<file path="src/rtl/vga_pkg.sv">
// vga_pkg: screen geometry, VGA write-port widths and the fill-engine state encoding
// shared by rect_fill_engine and future drawing engines.
package vga_pkg;
   localparam int SCREEN_W    = 160;
   localparam int SCREEN_H    = 120;
   localparam int VGA_ADDR_W  = 15;
   localparam int VGA_COLOR_W = 3;
   typedef enum logic [1:0] {IDLE, SETUP, PULSE, GAP} fill_state_t;
endpackage

</file>
<file path="src/rtl/pixel_pacer.sv">
// pixel_pacer: one-cycle write_enable pulse followed by GAP_CYCLES low cycles,
// strobing advance on the last gap cycle so the owner can step to the next pixel.
module pixel_pacer #(
   parameter int GAP_CYCLES = 1
) (
   input  logic clk,
   input  logic rst,
   input  logic i_pulse,
   input  logic i_gap,
   output logic o_write_enable,
   output logic o_advance
);
   localparam int W = $clog2(GAP_CYCLES + 1);
   logic [W-1:0] r_cnt;
   always_ff @(posedge clk)
      if (rst) r_cnt <= '0;
      else if (i_pulse) r_cnt <= W'(GAP_CYCLES - 1);
      else if (i_gap && r_cnt != '0) r_cnt <= r_cnt - 1'b1;
   assign o_write_enable = i_pulse;
   assign o_advance      = i_gap && r_cnt == '0;
endmodule

</file>
<file path="src/rtl/rect_fill_engine.sv">
// rect_fill_engine: turns one fill-rectangle command into paced single-pixel VGA writes.
// Define RECT_CLIP_EN to clamp off-screen corners instead of dropping the command.
module rect_fill_engine
   import vga_pkg::*;
#(
   parameter int GAP_CYCLES = 1
) (
   input  logic                   clk,
   input  logic                   rst,
   input  logic                   cmd_valid,
   output logic                   cmd_ready,
   input  logic [7:0]             cmd_x0,
   input  logic [7:0]             cmd_x1,
   input  logic [6:0]             cmd_y0,
   input  logic [6:0]             cmd_y1,
   input  logic [VGA_COLOR_W-1:0] cmd_color,
   output logic                   cmd_err,
   output logic                   busy,
   output logic [VGA_ADDR_W-1:0]  data_addr,
   output logic [VGA_COLOR_W-1:0] data_in,
   output logic                   write_enable
);
   fill_state_t            r_state;
   logic                   r_ready, r_err;
   logic [7:0]             r_x, r_xmin, r_xmax;
   logic [6:0]             r_y, r_ymax;
   logic [VGA_ADDR_W-1:0]  r_row, r_addr;
   logic [VGA_COLOR_W-1:0] r_color;
   logic [7:0]             w_xlo, w_xtop, w_xhi;
   logic [6:0]             w_ylo, w_ytop, w_yhi;
   logic [VGA_ADDR_W-1:0]  w_row;
   logic                   w_drop, w_adv;

   // Raw corners sit in r_xmin/r_xmax/r_y/r_ymax until SETUP normalises them in place.
   always_comb begin
      w_xlo  = r_xmin > r_xmax ? r_xmax : r_xmin;
      w_xtop = r_xmin > r_xmax ? r_xmin : r_xmax;
      w_ylo  = r_y > r_ymax ? r_ymax : r_y;
      w_ytop = r_y > r_ymax ? r_y : r_ymax;
`ifdef RECT_CLIP_EN
      w_drop = w_xlo >= 8'(SCREEN_W) || w_ylo >= 7'(SCREEN_H);
      w_xhi  = w_xtop >= 8'(SCREEN_W) ? 8'(SCREEN_W - 1) : w_xtop;
      w_yhi  = w_ytop >= 7'(SCREEN_H) ? 7'(SCREEN_H - 1) : w_ytop;
`else
      w_drop = w_xtop >= 8'(SCREEN_W) || w_ytop >= 7'(SCREEN_H);
      w_xhi  = w_xtop;
      w_yhi  = w_ytop;
`endif
      w_row  = (VGA_ADDR_W'(w_ylo) << 7) + (VGA_ADDR_W'(w_ylo) << 5);
   end

   always_ff @(posedge clk)
      if (rst) begin
         r_state <= IDLE;
         r_ready <= 1'b0;
         r_err   <= 1'b0;
         r_x     <= '0;
         r_xmin  <= '0;
         r_xmax  <= '0;
         r_y     <= '0;
         r_ymax  <= '0;
         r_row   <= '0;
         r_addr  <= '0;
         r_color <= '0;
      end else begin
         r_err <= 1'b0;
         case (r_state)
            IDLE:
               if (cmd_valid && r_ready) begin
                  r_xmin  <= cmd_x0;
                  r_xmax  <= cmd_x1;
                  r_y     <= cmd_y0;
                  r_ymax  <= cmd_y1;
                  r_color <= cmd_color;
                  r_ready <= 1'b0;
                  r_state <= SETUP;
               end else r_ready <= 1'b1;
            SETUP: begin
               r_err   <= w_drop;
               r_ready <= w_drop;
               r_state <= w_drop ? IDLE : PULSE;
               r_xmin  <= w_xlo;
               r_xmax  <= w_xhi;
               r_x     <= w_xlo;
               r_y     <= w_ylo;
               r_ymax  <= w_yhi;
               r_row   <= w_row;
               r_addr  <= w_row + VGA_ADDR_W'(w_xlo);
            end
            PULSE: r_state <= GAP;
            GAP:
               if (w_adv) begin
                  if (r_x < r_xmax) begin
                     r_x     <= r_x + 8'd1;
                     r_addr  <= r_addr + 15'd1;
                     r_state <= PULSE;
                  end else if (r_y < r_ymax) begin
                     r_y     <= r_y + 7'd1;
                     r_x     <= r_xmin;
                     r_row   <= r_row + VGA_ADDR_W'(SCREEN_W);
                     r_addr  <= r_row + VGA_ADDR_W'(SCREEN_W) + VGA_ADDR_W'(r_xmin);
                     r_state <= PULSE;
                  end else begin
                     r_ready <= 1'b1;
                     r_state <= IDLE;
                  end
               end
            default: r_state <= IDLE;
         endcase
      end

   pixel_pacer #(.GAP_CYCLES(GAP_CYCLES)) u_pacer (
      .clk            (clk),
      .rst            (rst),
      .i_pulse        (r_state == PULSE),
      .i_gap          (r_state == GAP),
      .o_write_enable (write_enable),
      .o_advance      (w_adv)
   );

   assign cmd_ready = r_ready;
   assign cmd_err   = r_err;
   assign busy      = r_state != IDLE;
   assign data_addr = r_addr;
   assign data_in   = r_color;
endmodule

</file>
<file path="config.mk">
export PLATFORM = asap7
export DESIGN_NAME = rect_fill_engine
export DESIGN_NICKNAME = d
export VERILOG_FILES = /design/src/rtl/vga_pkg.sv /design/src/rtl/pixel_pacer.sv /design/src/rtl/rect_fill_engine.sv
export SDC_FILE = /design/constraint.sdc
export NUM_CORES = 1
export LEC_CHECK = 0
export BUFFER_PORTS_ARGS = -buffer_cell BUFx2_ASAP7_75t_R
export CAP_MARGIN = 5
export CORE_ASPECT_RATIO = 1.4
export CORE_MARGIN = 3
export CORE_UTILIZATION = 55
export CORNER = TC
export CTS_BUF_LIST = BUFx16f_ASAP7_75t_R
export DETAILED_ROUTE_END_ITERATION = 16
export GPL_TIMING_DRIVEN = 0
export PLACE_DENSITY = 0.79
export SLEW_MARGIN = 0
export SYNTH_ARGS = -nofsm -noshare
export SYNTH_HDL_FRONTEND = slang
export SYNTH_SLANG_ARGS = --single-unit
</file>
<file path="constraint.sdc">
# times in ps, capacitances in fF
create_clock -name clk -period 635 [get_ports clk]
set_input_delay 0 -clock clk [delete_from_list [all_inputs] [get_ports clk]]
set_output_delay 0 -clock clk [all_outputs]
set_load 5 [all_outputs]
</file>
==> results of run 1 <==
[sequential cells by signal, summed over array words and instances (netlist names)]
signal,cells
r_xmin,8
cmd_ready,1
r_state,2
r_y,7
data_addr,15
r_ymax,7
r_xmax,8
r_x,8
cmd_err,1
data_in,3
r_row,10
u_pacer.r_cnt,1
[cells by family (layout without fill, tap and decap cells)]
logic type | count (synthesis) | in the layout | share of synthesized area (%)
adders and majority gates | 9 | 9 | 1.62
buffers and inverters | 155 | 253 | 9.87
AOI/OAI and AO/OA | 294 | 294 | 36.5
and+or+nand+nor | 236 | 236 | 22.9
xor gates and xnor gates | 43 | 43 | 7.26
other | 1 | 1 | 0.0459
DFF | 71 | 71 | 21.7
[synth_stat cells, types with 4 or more instances]
cell and n:
AO221x1 24, OAI21x1 23, NOR2x1 26, AOI211x1 10
AND4x1 7, OA222x2 7, BUFx6f 6, BUFx3 6
OA211x2 56, AOI21x1 23, AO211x2 5, OA21x2 39
AO22x1 11, NAND3x1 4, MAJx2 4, BUFx2 46
XNOR2x2 35, AO32x1 7, OR3x1 40, XOR2x2 7
OR4x1 9, NAND2x1 54, DFFHQNx1 71, OR2x2 13
FAx1 5, AO21x1 74, AND2x2 29, AND3x1 42
INVx1 91
[cell usage in the layout, fill, tap and decap left out, types with 26 or more instances in the layout]
cell type  Yosys  routed
AO21x1        74      74
NAND2x1       54      54
NOR2x1        26      26
BUFx2         46     128
OR3x1         40      40
DFFHQNx1      71      71
XNOR2x2       35      35
AND3x1        42      42
OA21x2        39      39
AND2x2        29      29
OA211x2       56      56
INVx1         91      92
[report_power, final]
part	internal (µW)	leakage (µW)	total, µW	switching, µW
sequential	182	0.0158	209	27.4
clock	132	0.00652	200	67.8
combinational	416	0.0761	900	484
total	729	0.0985	1310	579
[path summary, 6_finish.rpt]
check / endpoint / slack [ps]
worst max register to register: data_addr[14] / 26
worst min register to register: r_xmax[6] / 72
worst max-delay path: data_addr[14] / 26
worst min-delay path: r_xmax[5] / 5
[critical path, delay by kind of cell, from the launching register on]
family / cells / cell delay [ps]
XOR/XNOR: 1 / 45
flip-flops: 1 / 77
adder cells (fa/ha/maj): 1 / 120
AO/OA/AOI/OAI: 3 / 108
AND/OR/NAND/NOR: 6 / 240
[per-stage QoR]
| stage | utilization [%] | hold slack (ps) | worst slack (ps) | instances |
|---|---|---|---|---|
| finish | 64.9 | 5.39 | 26.2 | 1019 |
| detailed placement | 61.3 | 36.3 | 30.8 | 977 |
| CTS | 64.9 | 4.16 | 33.0 | 1019 |
| global route | 64.9 | 4.38 | 13.4 | 1019 |
| floorplan | - | 19.4 | 79.4 | 809 |
| global placement | 61.3 | 36.0 | 36.2 | 977 |
[cell type report]
type,count,share of cell area [%]
Multi-Input combinational cell,582,59.9
Sequential cell,71,19.1
Timing Repair Buffer,82,5.50
Buffer,63,4.91
Inverter,92,3.74
Clock buffer,12,3.54
Tap cell,112,3.01
Clock inverter,4,0.309
Tie cell,1,0.0403
[metal layers]
metal | up-vias | track usage, % | part of all wire [%]
M4 | 87 | 1.69 | 9.1
M2 | 4356 | 15.1 | 32
M3 | 493 | 18.2 | 54
M7 | - | 0 | 0
M5 | 2 | 3.05 | 5.3
M6 | 0 | 0 | 0
M1 | 3058 | - | -
[repair_timing]
action                    CTS  global route
setup buffers               0             0
hold endpoints to repair   25             0
hold buffers               26             0
==> results by group, run 1 <==
Timing
  • Final setup viols: 0
  • Setup_tns: 0 ps
  • Peak Freq: 1640 MHz
  • Minimum clock period: 609 ps
  • Worst slew margin: between 50% and 60%
  • Fin crit share: between 90% and 100%
  • RSZ-0062 raised after global routing: no
  • Worst-margin pin slew: 144 ps
  • Final Max Slew Viols: 0
  • Layout Skew: 5.18 ps
  • Final Hold Vio Count: 0

Die
  • IO Pins: between 50 and 60
  • Core area: 167 µm²
  • Die X: 17.1 µm
  • Die Ht: about 22 µm
  • Rows: 56
  • Initial Utilization: approximately 57%
  • Die area: 369 µm²

Setup path
  • Worst EP arrival: roughly 650 ps
  • Worst Path Max Fanout: 7
  • FF-to-FF Start: r_ymax[3]
  • Worst setup path start: r_ymax[3]
  • Crit-path cells: XNOR2x2, OA211x2, AND4x1, AO21x2, OR3x1, NAND2x1, FAx1, AND3x1, AND4x2, AND4x1, OA211x2
  • Worst R2R Path Depth: 11
  • Critical path endpoint category: flip-flop
  • Worst-path cell with the longest stage delay: FAx1
  • WS Path Type: reg -> reg
  • CP Launch Type: flip-flop
  • CP required: 671 ps
  • CP peak stage delay: 120 ps

Route
  • DR vias: between 7,000 and 8,000
  • M3 wire len: roughly 1400 µm
  • Average vias per placed instance: a little under 8
  • Routed length on M2: a little under 800 µm
  • Final wirelength: 2510 µm
  • Post-DRT Antenna Nets: 0
  • DR WL/cell: between 2 and 2.5 µm
  • M4 WL: between 200 and 250 µm
  • Initial DRC Count: between 200 and 300
  • First-pass DRT Iterations: 7
  • DRC viols: 0

Clock network
  • Clock tree sinks: about 70
  • H-tree depth: 3
  • Root buf cell: BUFx16f
  • TritonCTS clock tree: done
  • Clock Path Buffers: 2
  • CTS resizes: 0
  • Num CTS Buffers: 9
  • Clk slew on worst S/H paths: about 13 ps
  • Later-pin clock latency in the skew report: around 50 ps

Hold path
  • Hold path start: cmd_x1[5]
  • Cell depth of the worst hold path: 5
  • Hold crit path type: in -> reg

Power
  • Power Total: between 1000 and 1500 µW
  • VDD IR-drop max: 5.27 mV
  • Leak: between 0.09 and 0.1 µW
  • Power per cell area: 12,000 nW/µm²

Place
  • Port Buf Inserts: 56
  • HPWL after DPL: ~1900 µm
  • RePlAce Congestion: around 0.58
  • Placed Area: slightly above 100 µm²

Global route
  • Vias in the first global route: between 7,000 and 8,000
  • Global-route wire length before repair: between 3000 and 4000 µm
  • Overflow after GRT: 0
  • Pin count of the biggest net entering global routing: 14
  • Total GRT Usage: 7.94%

Final layout
  • Layout overhead on the synthesized area: 14.1%
  • Fill count: ~910
  • Ant. Diodes: 0
  • Seq. cell area: between 20 and 25 µm²
  • Final net count: around 940
  • Share of layout cells above drive strength 1: 41.3%
  • Area of the multi-input gates: 65.1 µm²
  • Fin area: between 100 and 150 µm²

Synthesis
  • Post-synth net total: between 800 and 900
  • Synth top area share: about 22%
  • Distinct cells, synth: 48
  • Sequential share of the synthesized area: between 20% and 30%
  • Synthesized area per cell: 0.118 µm²
  • Cells after Synth: around 810
  • Main area contributors after synthesis: DFFHQNx1 (22%), OA211x2 (6.9%), AO21x1 (6.8%)
  • Ys flop type: DFFHQNx1
  • Synth Register Bits: 71
  • Yosys warning count: 1
  • Mapped Area: ~95 µm²
  • Top cell type by total area after synthesis: DFFHQNx1
  • FFs w/ async S/R, synth: 0%

Status
  • Status: completed

Flow run
  • Max_cap viols: 0
Power figures use the tool's default switching activity.
==> run 2, diff against run 1 <==
--- a/config.mk
+++ b/config.mk
@@ -5,6 +5,7 @@
 export SDC_FILE = /design/constraint.sdc
 export NUM_CORES = 1
 export LEC_CHECK = 0
+export ABC_AREA = 1
 export BUFFER_PORTS_ARGS = -buffer_cell BUFx2_ASAP7_75t_R
 export CAP_MARGIN = 5
 export CORE_ASPECT_RATIO = 1.4
==> results by group, run 2 <==
Status
  • Status: completed

Setup path
  • Critical path endpoint category: flip-flop
  • CP required: 666 ps
  • Reg2Reg Setup Slack: between 20 and 25 ps
  • Worst setup path start: r_xmin[7]
  • R2R Path End: data_addr[13]
  • Worst Path Max Fanout: 10
  • Crit-path cells: NOR2x2, INVx1, AO221x1, NOR2x1, AND3x1, OA21x2, NOR2x2, BUFx2, AO21x1, OR3x1, FAx1, OA21x2, OAI21x1, INVx1, NAND2x2, NOR2x2, NAND2x2, INVx2, NAND2x1, NAND2x1, NAND2x1, AOI21x1
  • CP peak stage delay: 80 ps
  • Critical Path End: data_addr[13]
  • WS Path Type: reg -> reg
  • Worst-path cell with the longest stage delay: DFFHQNx2
  • CP Launch Type: flip-flop
  • Worst EP arrival: approximately 650 ps
  • Kind of cell adding the most delay to the critical path: simple AND/OR/NAND/NOR gates
  • FF-to-FF Start: r_xmin[7]
  • Total stage count of the critical path: 22
  • Worst R2R Path Depth: 22
  • WP buf/inv: 4

Route
  • Initial DRC Count: between 100 and 150
  • DRC viols: 0
  • Post-DRT Antenna Nets: 0
  • Average vias per placed instance: between 6 and 7
  • DR vias: 7,123
  • DR WL/cell: around 2 µm
  • Final wirelength: roughly 2100 µm
  • First-pass DRT Iterations: 4

Die
  • IO Pins: between 50 and 60
  • Die area: 360 µm²
  • Die Ht: around 21 µm
  • Rows: 55
  • Die X: between 15 and 20 µm
  • Core area: 161 µm²
  • Initial Utilization: a little under three fifths

Synthesis
  • Synthesized area per cell: ~0.11 µm²
  • Synth top area share: a little under a quarter
  • FFs w/ async S/R, synth: 0%
  • Most frequent cell after synthesis: INVx1
  • Yosys warning count: 1
  • Cells after Synth: 821
  • Commonest cells post-synth: INVx1 (104), AO21x1 (91), NOR2x1 (90)
  • Sequential share of the synthesized area: a little under a quarter
  • Top cell type by total area after synthesis: DFFHQNx1
  • Main area contributors after synthesis: DFFHQNx1 (23%), AO21x1 (8.7%), NOR2x1 (8.6%)
  • Post-synth net total: about 860
  • Synth Register Bits: between 70 and 80
  • Mapped Area: 91.8 µm²
  • Distinct cells, synth: 41
  • Ys flop type: DFFHQNx1

Final layout
  • Fin area: 104 µm²
  • Ant. Diodes: 0
  • Max reg flops: 15
  • Final net count: ~950
  • Most frequent cells in the layout: INVx1 (107), BUFx2 (107), AO21x1 (91)
  • Fill count: around 960
  • Share of layout cells above drive strength 1: ~33%
  • Layout overhead on the synthesized area: 13.2%

Global route
  • Overflow after GRT: 0
  • Vias in the first global route: 6,772
  • Total GRT Usage: between 7 and 8%
  • Global-route wire length before repair: ~3300 µm
  • Pin count of the biggest net entering global routing: 11

Timing
  • Final worst slack: 20.4 ps
  • Fin crit share: 96.8%
  • Final Max Slew Viols: 0
  • Minimum clock period: slightly above 600 ps
  • Final setup viols: 0
  • Peak Freq: 1630 MHz
  • Worst slew margin: between 70 and 80%
  • Worst-margin pin slew: between 90 and 100 ps
  • Final Hold Vio Count: 0
  • Hold WS: between 2 and 2.5 ps
  • Layout Skew: roughly 4.1 ps

Power
  • Power Total: around 1400 µW
  • Leak: slightly above 0.09 µW
  • Power per cell area: approximately 13,000 nW/µm²
  • VDD IR-drop max: between 7 and 8 mV

Clock network
  • Num CTS Buffers: 9
  • Clk slew on worst S/H paths: roughly 11 ps
  • Clock tree sinks: ~70
  • Clock Path Buffers: 2
  • Root buf cell: BUFx16f
  • Later-pin clock latency in the skew report: 49 ps
  • TritonCTS clock tree: done
  • H-tree depth: 3

Hold path
  • Hold crit path type: in -> reg

Place
  • RePlAce Congestion: around 0.56
  • HPWL after DPL: approximately 1700 µm
  • Placed Area: between 90 and 100 µm²
  • Setup WS pre-CTS: -41.9 ps
  • Port Buf Inserts: 56

Flow run
  • Max_cap viols: 0
-- run 2: changes by cell type in the layout (fill, tap and decap cells not counted), moves of 18 or more --
cell     before  now
XOR2x2        7   27
XNOR2x2      35    6
NAND2x1      54   75
NOR2x1       26   88
OA211x2      56   20
BUFx2       128  107
OR3x1        40   19
OA21x2       39   64
AOI21x1      23   59
AO221x1      24    6
-- run 2: tightest hold or removal path, stage by stage --
cell and delay [ps]:
BUFx2 13, OR3x1 13, OA211x2 22
-- run 2: worst min path at each step --
stage,startpoint,to,slack [ps],cells after the start
final,cmd_color[0],data_in[0],2,3
after global routing,cmd_color[0],data_in[0],1,3
after CTS,cmd_color[0],data_in[0],0.2,3
after detailed placement,cmd_x0[3],r_xmin[3],43,4
after global placement,cmd_x0[3],r_xmin[3],42,4
after floorplan,cmd_x0[4],r_xmin[4],23,3
-- run 2: routing by layer --
layer  wire, µm  up-vias  track usage (%)
M1            -     2880                -
M2          721     3849             14.5
M3         1080      350             14.9
M4          229       44             2.48
M5           72        0             2.23
M6            0        0                0
M7            0        -                0
-- run 2: kinds of logic after synthesis --
| group | Yosys count | share of synthesized area [%] |
|---|---|---|
| xor gates and xnor gates | 37 | 6.53 |
| other | 1 | 0.0476 |
| DFF | 71 | 22.6 |
| AOI/OAI and AO/OA | 291 | 33.8 |
| adders and majority gates | 6 | 1.25 |
| and+or+nand+nor | 266 | 26.9 |
| buffers and inverters | 149 | 8.89 |
-- run 2: layout make-up --
class | count | area, µm² | area share (%)
multi-input combinational | 600 | 63.0 | 60.6
sequential | 71 | 20.7 | 19.9
timing repair buffer | 76 | 5.57 | 5.36
inverter | 110 | 4.97 | 4.78
tap | 110 | 3.21 | 3.09
buffer | 39 | 3.19 | 3.07
clock buffer | 9 | 2.89 | 2.78
clock inverter | 6 | 0.306 | 0.295
tie | 1 | 0.0437 | 0.0421
-- run 2: what timing repair did --
action,4_1_cts,5_1_grt
setup buffers,1,1
resized for setup,3,0
pin swaps,0,1
hold endpoints to repair,22,0
hold buffers,18,0
setup endpoints to repair,6,1
-- run 2: power breakdown --
part	internal (µW)	total, µW	switching, µW
Combinational	400	980	580
Sequential	189	225	35.7
Clock	98.8	158	59.1
-- run 2: stage by stage --
step                TNS (ps)  instances  utilization [%]
floorplan                  0        821                -
global placement        -158        987             61.5
detailed placement      -176        987             61.5
CTS                        0       1021             64.4
global route          -0.487       1022             64.5
finish                     0       1022             64.5
